===== src/rtl/junction_controller.sv =====
// Demand-driven two-road junction sequencer with pedestrian phase insertion
// and fault flashing; all timing counts ticks of an external timebase enable.
module junction_controller #(
  parameter int GREEN_MIN  = 4,
  parameter int GREEN_MAX  = 12,
  parameter int AMBER_T    = 2,
  parameter int REDAMBER_T = 1,
  parameter int ALLRED_T   = 1,
  parameter int WALK_T     = 6,
  parameter int CNT_W      = 8
) (
  input  logic       clk,
  input  logic       rst,
  input  logic       tick,
  input  logic       sensA,
  input  logic       sensB,
  input  logic       ped_req,
  input  logic       fault,
  output logic [2:0] lightsA,
  output logic [2:0] lightsB,
  output logic       ped_walk,
  output logic [3:0] phase
);

  typedef enum logic [3:0] {
    ALLRED_A = 4'd0,
    RA_A     = 4'd1,
    GREEN_A  = 4'd2,
    AMBER_A  = 4'd3,
    ALLRED_B = 4'd4,
    RA_B     = 4'd5,
    GREEN_B  = 4'd6,
    AMBER_B  = 4'd7,
    PED      = 4'd8,
    FLASH    = 4'd9
  } state_t;

  localparam logic [CNT_W-1:0] ALLRED_END = CNT_W'(ALLRED_T - 1);
  localparam logic [CNT_W-1:0] RA_END     = CNT_W'(REDAMBER_T - 1);
  localparam logic [CNT_W-1:0] AMBER_END  = CNT_W'(AMBER_T - 1);
  localparam logic [CNT_W-1:0] WALK_END   = CNT_W'(WALK_T - 1);
  localparam logic [CNT_W-1:0] GMIN_END   = CNT_W'(GREEN_MIN - 1);
  localparam logic [CNT_W-1:0] GMAX_END   = CNT_W'(GREEN_MAX - 1);
  localparam logic [CNT_W-1:0] CNT_ONE    = CNT_W'(1);

  state_t           state;
  logic [CNT_W-1:0] cnt;
  logic             ped_pending;
  logic             last_road;
  logic             flash;

  logic             green_done_a;
  logic             green_done_b;
  logic [CNT_W-1:0] green_cnt;

  // A green yields early only when its own road is empty; at max green it
  // yields to any waiting demand. With no demand it rests indefinitely.
  assign green_done_a = (sensB | ped_pending) &&
                        ((cnt >= GMIN_END && !sensA) || cnt >= GMAX_END);
  assign green_done_b = (sensA | ped_pending) &&
                        ((cnt >= GMIN_END && !sensB) || cnt >= GMAX_END);
  assign green_cnt    = (cnt >= GMAX_END) ? GMAX_END : cnt + CNT_ONE;

  // Fault entry/exit ignores tick; everything else advances only on tick.
  // The PED-entry clear of ped_pending is written last so it wins over a
  // same-cycle button press.
  always_ff @(posedge clk or posedge rst) begin
    if (rst) begin
      state       <= ALLRED_A;
      cnt         <= '0;
      ped_pending <= 1'b0;
      last_road   <= 1'b1;
      flash       <= 1'b0;
    end else begin
      if (ped_req)
        ped_pending <= 1'b1;
      if (fault) begin
        if (state != FLASH) begin
          state <= FLASH;
          cnt   <= '0;
        end else if (tick) begin
          flash <= ~flash;
        end
      end else if (state == FLASH) begin
        state <= ALLRED_A;
        cnt   <= '0;
        flash <= 1'b0;
      end else if (tick) begin
        cnt <= cnt + CNT_ONE;
        case (state)
          ALLRED_A: if (cnt == ALLRED_END) begin
            state <= RA_A;
            cnt   <= '0;
          end
          RA_A: if (cnt == RA_END) begin
            state     <= GREEN_A;
            cnt       <= '0;
            last_road <= 1'b0;
          end
          GREEN_A: if (green_done_a) begin
            state <= AMBER_A;
            cnt   <= '0;
          end else begin
            cnt <= green_cnt;
          end
          AMBER_A: if (cnt == AMBER_END) begin
            cnt <= '0;
            if (ped_pending) begin
              state       <= PED;
              ped_pending <= 1'b0;
            end else begin
              state <= ALLRED_B;
            end
          end
          ALLRED_B: if (cnt == ALLRED_END) begin
            state <= RA_B;
            cnt   <= '0;
          end
          RA_B: if (cnt == RA_END) begin
            state     <= GREEN_B;
            cnt       <= '0;
            last_road <= 1'b1;
          end
          GREEN_B: if (green_done_b) begin
            state <= AMBER_B;
            cnt   <= '0;
          end else begin
            cnt <= green_cnt;
          end
          AMBER_B: if (cnt == AMBER_END) begin
            cnt <= '0;
            if (ped_pending) begin
              state       <= PED;
              ped_pending <= 1'b0;
            end else begin
              state <= ALLRED_A;
            end
          end
          PED: if (cnt == WALK_END) begin
            cnt   <= '0;
            state <= last_road ? ALLRED_A : ALLRED_B;
          end
          default: ;
        endcase
      end
    end
  end

  always_comb begin
    lightsA  = 3'b100;
    lightsB  = 3'b100;
    ped_walk = 1'b0;
    case (state)
      RA_A:    lightsA = 3'b110;
      GREEN_A: lightsA = 3'b001;
      AMBER_A: lightsA = 3'b010;
      RA_B:    lightsB = 3'b110;
      GREEN_B: lightsB = 3'b001;
      AMBER_B: lightsB = 3'b010;
      PED:     ped_walk = 1'b1;
      FLASH: begin
        lightsA = {1'b0, flash, 1'b0};
        lightsB = {1'b0, flash, 1'b0};
      end
      default: ;
    endcase
  end

  assign phase = state;

endmodule


===== config.mk =====
export PLATFORM = ihp-sg13g2
export DESIGN_NAME = junction_controller
export DESIGN_NICKNAME = d
export VERILOG_FILES = /design/src/rtl/junction_controller.sv
export SDC_FILE = /design/constraint.sdc
export NUM_CORES = 1
export LEC_CHECK = 0
export BUFFER_PORTS_ARGS = -buffer_cell sg13g2_buf_2
export CORE_ASPECT_RATIO = 0.8
export CORE_MARGIN = 20
export CORE_UTILIZATION = 35
export DETAILED_ROUTE_END_ITERATION = 7
export PLACE_DENSITY = 0.61
export SETUP_SLACK_MARGIN = 0.1
export SLEW_MARGIN = 20
export SYNTH_ARGS = -nofsm -noshare
export SYNTH_HDL_FRONTEND = slang
export SYNTH_SLANG_ARGS = --single-unit

===== constraint.sdc =====
create_clock -name clk -period 1.8 [get_ports clk]
set_input_delay 0 -clock clk [delete_from_list [all_inputs] [get_ports clk]]
set_output_delay 0 -clock clk [all_outputs]
set_load 0.05 [all_outputs]

==> results of run 1 <==
[layer usage]
metal	GRT usage [%]	wire (µm)	vias to the layer above
Metal1	-	-	637
Metal2	11.33	2118	609
Metal5	0	0	-
Metal3	8.526	2426	33
Metal4	0	180	0
[cell type report]
cell class | count | area share (%)
multi-input combinational | 129 | 52.00
sequential | 15 | 31.20
timing repair buffer | 30 | 10.94
clock buffer | 5 | 3.082
inverter | 11 | 2.542
clock inverter | 1 | 0.2311
[layout by cell type, fill, tap and decap left out, drive strengths merged]
cell / netlist / routed
dlygate4sd3: 0 / 1
nand4: 1 / 1
buf: 6 / 34
and4: 2 / 2
nor2: 12 / 12
or4: 1 / 1
a21oi: 11 / 11
nand3b: 2 / 2
nand3: 7 / 7
or2: 2 / 2
xnor2: 1 / 1
nor2b: 9 / 9
nor3: 8 / 8
a221oi: 1 / 1
nand2b: 4 / 4
and3: 1 / 1
a21o: 5 / 5
a22oi: 8 / 8
nor4: 5 / 5
and2: 7 / 7
inv: 11 / 12
o21ai: 24 / 24
nand2: 17 / 17
mux2: 1 / 1
dfrbpq: 15 / 15
[synth_stat cells (2+ instances only)]
cell | count | share of area [%]
o21ai_1 | 24 | 10
nor3_1 | 7 | 3.1
a22oi_1 | 8 | 4.2
nand3b_1 | 2 | 1.2
nor4_1 | 5 | 2.6
nand2b_1 | 4 | 1.7
nor2_1 | 12 | 4.2
buf_2 | 3 | 1.3
a21oi_1 | 11 | 4.8
dfrbpq_1 | 15 | 35
nand3_1 | 7 | 3.1
and4_1 | 2 | 1.4
nand2_1 | 16 | 5.6
and2_1 | 7 | 3.1
inv_1 | 11 | 2.9
buf_1 | 2 | 0.70
nor2b_1 | 8 | 3.5
a21o_1 | 5 | 3.1
[kinds of logic (layout without fill, tap and decap cells)]
group           Yosys count  in the layout  share of synthesized area, %
compound gates           49             49                         23.24
xor+xnor                  1              1                        0.6994
buf+inv                  17             47                         5.595
flops                    15             15                         35.41
mux                       1              1                        0.8743
simple gates             78             78                         34.18
[power by group through the flow]
stage                     clock network, µW  registers, µW  logic [µW]
after global placement                    0            615         847
after global routing                    212            620         942
after floorplan                           0            645         601
final                                   189            614         865
after CTS                               196            612         857
after detailed placement                  0            616         853
[worst max-delay path by stage]
stage,cells after the start,slack [ns],endpoint,startpoint
final,6,0.31,phase[0],cnt[5]
after global routing,6,0.16,cnt[1],cnt[5]
after CTS,6,0.34,phase[0],cnt[5]
after detailed placement,6,0.35,phase[0],cnt[5]
after global placement,6,0.43,cnt[1],cnt[5]
after floorplan,7,0.20,cnt[1],phase[1]
[critical path: stages, from the launching register on]
cell and delay [ns]:
dfrbpq_1 0.22, or4_1 0.28, nor4_1 0.23, a21o_1 0.21, nand2_1 0.07, o21ai_1 0.21
a22oi_1 0.13
[sequential cells by signal, indices dropped and copies added (netlist names)]
register / count
cnt: 8
flash: 1
last_road: 1
ped_pending: 1
phase: 4
[stage by stage]
| step | cells | hold slack [ns] |
|---|---|---|
| floorplan | 161 | 0.1074 |
| global placement | 184 | 0.1944 |
| detailed placement | 184 | 0.1793 |
| CTS | 191 | 0.01315 |
| global route | 191 | 0.03229 |
| finish | 191 | 0.02222 |
==> key figures, run 1 <==
Global route
  • GRT Total Usage: 4.889%
  • First-pass GRT wire length: 7538 µm
  • Largest net degree at the start of global routing: 9
  • Total gr overflow: 0
  • Initial antenna violation count: 0
  • Via count of the first global-routing pass: 1,205

Routing
  • Drt drc: 0
  • Antenna viol nets, final: 0
  • Final WL: 4725 µm
  • Via count: 1,279
  • Starting DRC count in detailed routing: 95
  • Initial DRT Pass Iterations: 4
  • DR WL/cell: 24.74 µm
  • Via density: 6.696

Cells and area
  • Layout cell share with drive strength beyond 1: 13.61%
  • Register Area: 734.8 µm²
  • Synth-to-Final Area Change: 13.46%
  • Fill cells: 355
  • Final Core Density: 42.66%
  • Final Cell Area: 0.002355 mm²
  • Multi-input logic area: 0.001225 mm²
  • Nets: 199
  • Ant. Diodes: 0

Clock network
  • Worst-path clk slew: 0.04 ns
  • H-tree levels: 2
  • TritonCTS Sinks: 15
  • Clk root buf: buf_4
  • Total CTS buffers: 5
  • # resized after CTS: 0
  • Postcts setup bufs: 0
  • Clock Latency Late Sink: 0.19 ns
  • Maximum clock insertion buffer count: 2
  • Hold Buf Count CTS: 1
  • CTS tree: built

Min path
  • WHS Endpoint: flash
  • Worst min-delay path startpoint: fault
  • Hold-critical path depth: 3
  • Worst min path class: in2reg

Timing
  • Worst Tran Pin Value: 0.3167 ns
  • Sum Neg Setup Slack: 0 ns
  • Tmin final: 1.495 ns
  • Setup violators final: 0
  • Slew HR: 87.37%
  • Pins over their fanout limit: 0
  • RSZ-0062 raised after global routing: false
  • Worst setup slack after layout: 0.3054 ns
  • Fmax: 669.1 MHz
  • Crit share post-route: 83.03%
  • Clock Skew: 0.004276 ns
  • Hold Vio Cnt, Final: 0
  • Max-slew violations: 0

Pwr
  • Clock power share: 11.3%
  • PwrDens: 707.9 mW/mm²
  • Seq pwr share: 36.8%
  • Int Pwr: 942.7 µW
  • Sw Ratio: 43.44%
  • VDD IR-drop max: 5.799 mV
  • Tot Pwr: 1667 µW
  • Leakage power: 0.2058 µW
  • Switching power total: 724.3 µW
  • Comb power frac: 51.9%

Yosys
  • Main synth FF type: dfrbpq_1
  • Synthesis-stage register bit count: 15
  • Post-Synthesis Cell Area: 0.002076 mm²
  • Register area share after synthesis: 35.41%
  • Synth unique cells: 30
  • Yosys warnings: 1
  • Avg Inst Size Synth: 12.89 µm²
  • Mapped Cells: 161
  • Syn_nets: 168

Floorplanning
  • Die Footprint: 0.01373 mm²
  • DIE WIDTH: 126.1 µm
  • I/O Pins: 18
  • FP Rows: 17
  • Core area: 0.005521 mm²
  • Chip height: 108.9 µm
  • # Taps: 0
  • Initial Util: 37.59%

Placed design
  • Final GP Congestion: 0.4834
  • Dpl hpwl: 3733 µm
  • I/O Buffers: 17
  • Post-DP Area: 0.002261 mm²
  • Place WS: 0.3506 ns

Worst setup path
  • Max FO, Critical Path: 7
  • Worst EP required: 1.85 ns
  • Setup crit end kind: register
  • CP startpoint kind: register
  • R2r worst-path depth: 6
  • CP Class: reg2reg
  • R2R Path End: phase[0]
  • Worst EP arrival: 1.55 ns
  • R2R Setup Slk: 0.31 ns
  • Crit Reg-Reg Startpoint: cnt[5]

Run status
  • Status: finished clean

Run
  • Max-Cap Viols: 0
No activity file was read; power rests on OpenSTA's default activity.
==> run 2: changes to the inputs <==
--- a/config.mk
+++ b/config.mk
@@ -5,12 +5,13 @@
 export SDC_FILE = /design/constraint.sdc
 export NUM_CORES = 1
 export LEC_CHECK = 0
+export ABC_AREA = 1
 export BUFFER_PORTS_ARGS = -buffer_cell sg13g2_buf_2
 export CORE_ASPECT_RATIO = 0.8
 export CORE_MARGIN = 20
 export CORE_UTILIZATION = 35
 export DETAILED_ROUTE_END_ITERATION = 7
-export PLACE_DENSITY = 0.61
+export PLACE_DENSITY = 0.63
 export SETUP_SLACK_MARGIN = 0.1
 export SLEW_MARGIN = 20
 export SYNTH_ARGS = -nofsm -noshare
==> constraint.sdc (replaced) <==
create_clock -name clk -period 1.36 [get_ports clk]
set_input_delay 0 -clock clk [delete_from_list [all_inputs] [get_ports clk]]
set_output_delay 0 -clock clk [all_outputs]
set_load 0.05 [all_outputs]
==> run 2 against run 1 <==
Against the previous run:
- sequential power up 35%
- clock skew increased by 0.0016 ns
- global-route usage is 0.17 points lower
- final cell count is 21% higher
- non-clock buffer count rose by 20
- design area up 12%
- register-to-register slack got worse by 0.16 ns
- area after synthesis up 1.7%
- total power rose by 40%
- setup slack worse by 0.16 ns
- largest cell class unchanged
- largest power group unchanged
==> key figures, run 2 <==
Floorplanning
  • Die Footprint: 0.01388 mm² (+1.1%)
  • DIE WIDTH: 126.8 µm (+0.56%)
  • FP Rows: 17 (unchanged)
  • Chip height: 109.5 µm (+0.52%)
  • I/O Pins: 18 (unchanged)
  • Initial Util: 38.01% (+0.41 points)
  • # Taps: 0 (unchanged)
  • Core area: 0.005552 mm² (+0.56%)

Clock network
  • CTS tree: built
  • Clk root buf: buf_4
  • Total CTS buffers: 5 (unchanged)
  • TritonCTS Sinks: 15 (unchanged)
  • H-tree levels: 2 (unchanged)
  • Maximum clock insertion buffer count: 2 (unchanged)
  • Clock Latency Late Sink: 0.19 ns (about the same)
  • Worst-path clk slew: 0.04 ns (about the same)

Min path
  • Worst min-delay path startpoint: fault
  • WHS Endpoint: flash
  • Hold-critical path depth: 3 (unchanged)
  • Worst min path class: in2reg

Yosys
  • Yosys warnings: 1 (unchanged)
  • Post-Synthesis Cell Area: 0.002110 mm² (+1.7%)
  • Avg Inst Size Synth: 12.06 µm² (-6.5%)
  • Syn_nets: 182 (+8.3%)
  • Synthesis-stage register bit count: 15 (unchanged)
  • Area contributors post-synth: dfrbpq_1 35%, nand2_1 17%, nor2_1 6.5%, inv_1 5.7%, nand3_1 4.7%
  • Mapped Cells: 175 (+8.7%)
  • Leading area contributor after synthesis: dfrbpq_1
  • Register area share after synthesis: 34.82% (-0.58 points)
  • Main synth FF type: dfrbpq_1
  • Top-area cell type share of the netlist area: 34.82% (-0.58 points)
  • Synth unique cells: 25 (-17%)
  • Synth top cells by count: 49 x nand2_1, 22 x inv_1, 19 x nor2_1
  • Most numerous cell in the Yosys netlist: nand2_1

Worst setup path
  • CP startpoint kind: register
  • R2R Setup Slk: 0.15 ns (-0.16 ns)
  • CP Class: reg2reg
  • Max FO, Critical Path: 3 (-4)
  • CP Buf/Inv Count: 9 (+9)
  • Critical path depth in cells: 13 (+7)
  • Worst EP required: 1.43 ns (-0.42 ns)
  • Crit-path cells: inv_8, nor3_2, buf_1, buf_1, buf_1, buf_1, buf_1, buf_1, buf_1, buf_1, o21ai_1, nand3_1, nand2_1
  • R2R Path End: phase[0]
  • Worst EP arrival: 1.28 ns (-0.27 ns)
  • Crit Reg-Reg Startpoint: phase[3]
  • Setup crit start: phase[3]
  • CP max stage cell: dfrbpq_2
  • Slowest Stage Delay on Critical Path: 0.22 ns (-0.06 ns)
  • Crit path max-delay family: buffers and inverters
  • R2r worst-path depth: 13 (+7)
  • Setup crit end kind: register
  • CP most frequent cell: buf_1

Routing
  • Metal3 routed WL: 2240 µm (-7.7%)
  • Via count: 1,263 (-1.3%)
  • DR WL/cell: 20.31 µm (-18%)
  • Starting DRC count in detailed routing: 51 (-46%)
  • Max layer used: Metal4
  • Via density: 5.468 (-18%)
  • Final WL: 4691 µm (-0.72%)
  • Metal2 Routed Length: 2323 µm (+9.7%)
  • WL Metal4: 127 µm (-29%)
  • Antenna viol nets, final: 0 (unchanged)
  • Drt drc: 0 (unchanged)
  • Initial DRT Pass Iterations: 4 (unchanged)

Cells and area
  • Synth-to-Final Area Change: 24.94%
  • Leading cell type in the layout, fill and taps excluded: nand2_1
  • Finished Layout Cells: 231 (+21%)
  • Layout cell share with drive strength beyond 1: 28.14% (+15 points)
  • Fill cells: 380 (+7.0%)
  • Nets: 237 (+19%)
  • Most frequent cells in the layout: 43 x nand2_1, 30 x buf_1, 20 x inv_1
  • Max FFs per register: 8 (unchanged)
  • Ant. Diodes: 0 (unchanged)
  • Most flop-heavy register: cnt

Timing
  • Hold WS: 0.05000 ns (+0.02778 ns)
  • Tmin final: 1.214 ns (-0.2810 ns)
  • Worst Tran Pin Value: 0.3247 ns (+0.008060 ns)
  • Fmax: 824.0 MHz (+23%)
  • Crit share post-route: 89.23% (+6.2 points)
  • Clock Skew: 0.005921 ns (+0.001645 ns)
  • Pins over their fanout limit: 0 (unchanged)
  • Sum Neg Setup Slack: 0 ns (unchanged)
  • RSZ-0062 raised after global routing: true
  • Hold Vio Cnt, Final: 0 (unchanged)
  • Max-slew violations: 0 (unchanged)
  • Slew HR: 87.05% (-0.32 points)
  • Setup violators final: 0 (unchanged)

Placed design
  • I/O Buffers: 17 (unchanged)
  • Dpl hpwl: 3415 µm (-8.5%)
  • Post-Place Cells: 195 (+6.0%)
  • Final GP Congestion: 0.4949 (+2.4%)

Global route
  • Largest net degree at the start of global routing: 9 (unchanged)
  • Via count of the first global-routing pass: 1,249 (+3.7%)
  • GRT Total Usage: 4.718% (-0.17 points)
  • Total gr overflow: 0 (unchanged)
  • Initial antenna violation count: 0 (unchanged)
  • First-pass GRT wire length: 7394 µm (-1.9%)

Run
  • Max-Cap Viols: 0 (unchanged)

Pwr
  • Tot Pwr: 2330 µW (+40%)
  • VDD IR-drop max: 12.94 mV (+120%)
  • PwrDens: 884.0 mW/mm² (+25%)
  • Leakage power: 0.1872 µW (-9.0%)

Run status
  • Status: finished clean
[run 2: cell types whose count changed after synthesis, moves of 3 or more]
cell     change
nand2_1     +33
o21ai_1     -14
inv_1       +11
a22oi_1      -7
and2_1       -7
nor2_1       +7
a21o_1       -5
nand2_2      +5
nor2b_1      -5
nand3_1      +4
nor4_1       -4
buf_2        -3
[run 2: cells by family after synthesis]
logic type | count (synthesis) | share of synthesized area, %
XOR/XNOR | 2 | 1.376
AO/OA/AOI/OAI | 22 | 9.801
buffers and inverters | 26 | 9.716
flip-flops | 15 | 34.82
multiplexers | 1 | 0.8599
AND/OR/NAND/NOR | 109 | 43.42
[run 2: repair_timing]
item,in CTS,in global routing
setup endpoints to repair,5,12
pin swaps,2,9
hold endpoints to repair,1,0
hold buffers,1,0
gates cloned,0,0
setup buffers,4,23
resized for setup,0,19
[run 2: metal layers]
metal	track usage, %	vias to the layer above
Metal4	0	0
Metal3	8.396	33
Metal1	-	678
Metal2	10.71	552
Metal5	0	-
[run 2: worst max-delay path by stage]
| stage | to | slack, ns |
|---|---|---|
| 2_1_floorplan | cnt[3] | 0.14 |
| 3_3_place_gp | cnt[6] | 0.06 |
| 3_5_place_dp | cnt[6] | 0.08 |
| 4_1_cts | cnt[6] | 0.12 |
| 5_1_grt | phase[1] | 0.07 |
| 6_report | phase[0] | 0.15 |
[run 2: final cells by class]
type	count	area [µm²]	area share [%]
multi-input combinational	134	1225	46.46
sequential	15	747.5	28.36
timing repair buffer	50	420.9	15.97
inverter	24	150.6	5.712
clock buffer	7	87.09	3.304
clock inverter	1	5.443	0.2065
[run 2: per-stage QoR]
step | cell area [µm²] | utilization (%) | worst slack, ns
floorplan | 2136 | - | 0.1378
global placement | 2268 | 40.85 | 0.06384
detailed placement | 2268 | 40.85 | 0.07657
CTS | 2408 | 43.37 | 0.1192
global route | 2636 | 47.48 | 0.06608
finish | 2636 | 47.48 | 0.1464
[run 2: tightest hold or removal path, cell delays in order]
cell,delay (ns)
buf_2,0.09
nand3_1,0.06
o21ai_1,0.04
[run 2: power by group]
part | internal, µW | switching [µW]
Combinational | 438 | 791
Clock | 153 | 118
Sequential | 747 | 83.2
Total | 1340 | 992
==> run 3: changes to the inputs <==
--- a/config.mk
+++ b/config.mk
@@ -5,7 +5,6 @@
 export SDC_FILE = /design/constraint.sdc
 export NUM_CORES = 1
 export LEC_CHECK = 0
-export ABC_AREA = 1
 export BUFFER_PORTS_ARGS = -buffer_cell sg13g2_buf_2
 export CORE_ASPECT_RATIO = 0.8
 export CORE_MARGIN = 20
==> run 3 against run 2 <==
Against the previous run:
- clock power fell by 3%
- die area fell by 1.1%
- wire length rose by 7.4%
- sequential cell count did not move
- critical path depth fell by 6
- critical path type unchanged
- final cell count fell by 7.4%
- sequential share of layout area rose by 0.50 points
- non-clock buffer count rose by 1
- maximum frequency fell by 7.0%
- setup slack got worse by 0.091 ns
- via count rose by 11%
==> key figures, run 3 (same netlist as run 1, synthesis figures left out) <==
Clock network
  • CTS tree: built
  • Total CTS buffers: 5 (unchanged)
  • Clock Latency Late Sink: 0.18 ns (about the same)
  • H-tree levels: 2 (unchanged)
  • Worst-path clk slew: 0.04 ns (about the same)
  • Maximum clock insertion buffer count: 2 (unchanged)
  • TritonCTS Sinks: 15 (unchanged)
  • Clk root buf: buf_4

Routing
  • Initial DRT Pass Iterations: 4 (unchanged)
  • Final WL: 5036 µm (+7.4%)
  • Drt drc: 0 (unchanged)
  • Starting DRC count in detailed routing: 122 (+140%)
  • DR WL/cell: 23.53 µm (+16%)
  • Via density: 6.528 (+19%)
  • Antenna viol nets, final: 0 (unchanged)
  • Via count: 1,397 (+11%)

Pwr
  • Switching power total: 1012 µW (+2.0%)
  • Comb power frac: 53.6% (+0.9 points)
  • PwrDens: 919.3 mW/mm² (+4.0%)
  • VDD IR-drop max: 8.715 mV (-33%)
  • Seq pwr share: 35.5% (about the same)
  • Clock power share: 11.0% (-0.6 points)
  • Leakage power: 0.1976 µW (+5.6%)
  • Int Pwr: 1381 µW (+3.2%)
  • Sw Ratio: 42.28% (-0.28 points)

Floorplanning
  • FP Rows: 17 (unchanged)
  • # Taps: 0 (unchanged)
  • Initial Util: 37.59% (-0.41 points)
  • Die Footprint: 0.01373 mm² (-1.1%)
  • I/O Pins: 18 (unchanged)
  • DIE WIDTH: 126.1 µm (-0.56%)
  • Core area: 0.005521 mm² (-0.56%)
  • Chip height: 108.9 µm (-0.52%)

Worst setup path
  • Worst EP required: 1.40 ns (-0.03 ns)
  • Worst EP arrival: 1.34 ns (+0.06 ns)
  • Setup crit end kind: register
  • Max FO, Critical Path: 4 (+1)
  • CP startpoint kind: register
  • CP Class: reg2reg
  • R2R Setup Slk: 0.06 ns (-0.09 ns)

Global route
  • GRT Total Usage: 5.161% (+0.44 points)
  • Via count of the first global-routing pass: 1,349 (+8.0%)
  • Initial antenna violation count: 0 (unchanged)
  • Total gr overflow: 0 (unchanged)
  • Largest net degree at the start of global routing: 9 (unchanged)
  • First-pass GRT wire length: 8179 µm (+11%)

Cells and area
  • Ant. Diodes: 0 (unchanged)
  • Final Core Density: 47.16% (-0.33 points)
  • Most flop-heavy register: cnt
  • Multi-input logic area: 0.001283 mm² (+4.7%)
  • Layout cell share with drive strength beyond 1: 23.83% (-4.3 points)
  • Register Area: 751.2 µm² (+0.49%)
  • Leading cell type in the layout, fill and taps excluded: buf_1
  • Synth-to-Final Area Change: 25.44%
  • Most frequent cells in the layout: 31 x buf_1, 24 x o21ai_1, 21 x buf_2
  • Nets: 220 (-7.2%)
  • Fill cells: 327 (-14%)
  • Max FFs per register: 8 (unchanged)
  • Final Cell Area: 0.002604 mm² (-1.2%)

Placed design
  • Final GP Congestion: 0.4718 (-4.7%)
  • Post-DP Area: 0.002306 mm² (+1.7%)
  • Dpl hpwl: 3855 µm (+13%)
  • I/O Buffers: 17 (unchanged)
  • Place WS: 0.01187 ns (-0.06471 ns)

Timing
  • Worst Tran Pin Value: 0.2465 ns (-0.07823 ns)
  • Pins over their fanout limit: 0 (unchanged)
  • Sum Neg Setup Slack: 0 ns (unchanged)
  • Crit share post-route: 95.93% (+6.7 points)
  • Tmin final: 1.305 ns (+0.09101 ns)
  • Fmax: 766.5 MHz (-7.0%)
  • Clock Skew: 0.007510 ns (+0.001589 ns)
  • Max-slew violations: 0 (unchanged)
  • Setup violators final: 0 (unchanged)
  • Slew HR: 90.17% (+3.1 points)
  • Hold Vio Cnt, Final: 0 (unchanged)
  • Worst setup slack after layout: 0.05542 ns (-0.09101 ns)
  • RSZ-0062 raised after global routing: true

Run
  • Max-Cap Viols: 0 (unchanged)

Run status
  • Status: finished clean

Min path
  • Worst min path class: in2reg
## run 3: changes by cell type in the layout (fill, tap and decap cells not counted), moves of 5 or more
cell / delta
nand2_1: -28
inv_1: -8
a22oi_1: +7
a21o_1: +5
nor2_2: -5
o21ai_1: +14
nand2_2: -10
## run 3: power by group through the flow
stage / Sequential (µW) / Combinational (µW) / Clock (µW)
floorplan: 872 / 856 / 0
global route: 865 / 1400 / 293
CTS: 851 / 1210 / 269
global placement: 850 / 1120 / 0
detailed placement: 850 / 1140 / 0
finish: 849 / 1280 / 262
## run 3: final cells by class
type | instances | area share (%)
Sequential cell | 15 | 28.85
Clock buffer | 7 | 3.345
Timing Repair Buffer | 51 | 16.03
Clock inverter | 1 | 0.2091
Inverter | 11 | 2.300
Multi-Input combinational cell | 129 | 49.27
## run 3: final timing paths
| kind | from | to | depth (start not counted) |
|---|---|---|---|
| setup / recovery | cnt[5] | cnt[1] | 7 |
| max in group asynchronous | rst | phase[0] | 3 |
| min in group asynchronous | rst | cnt[0] | 2 |
| hold / removal | fault | flash | 3 |
| setup reg to reg | cnt[5] | cnt[1] | 7 |
| hold reg to reg | last_road | last_road | 2 |
## run 3: timing repair
action,CTS,global route
setup endpoints to repair,8,12
hold endpoints to repair,1,0
pin swaps,5,4
hold buffers,1,0
resized for setup,6,4
setup buffers,11,8
## run 3: worst max-delay path, cell delays in order, from the launching register on
cell	delay, ns
dfrbpq_1	0.18
or4_1	0.26
nor3_2	0.08
a22oi_1	0.13
o21ai_1	0.19
o21ai_1	0.09
buf_2	0.10
a221oi_1	0.13
## run 3: stage by stage
stage	power [µW]	cells	hold WS [ns]
final	2393	214	0.02835
after floorplan	1727	161	0.1074
after detailed placement	1990	186	0.1836
after global placement	1975	186	0.1764
after global routing	2555	214	0.01779
after CTS	2329	206	0.02425
## run 3: layer usage
metal	track usage (%)	vias up	share of wire, %	routed length [µm]
Metal5	0	-	0	0
Metal4	0	0	5.5	278
Metal3	8.137	54	45	2268
Metal2	13.08	655	49	2489
Metal1	-	688	-	-
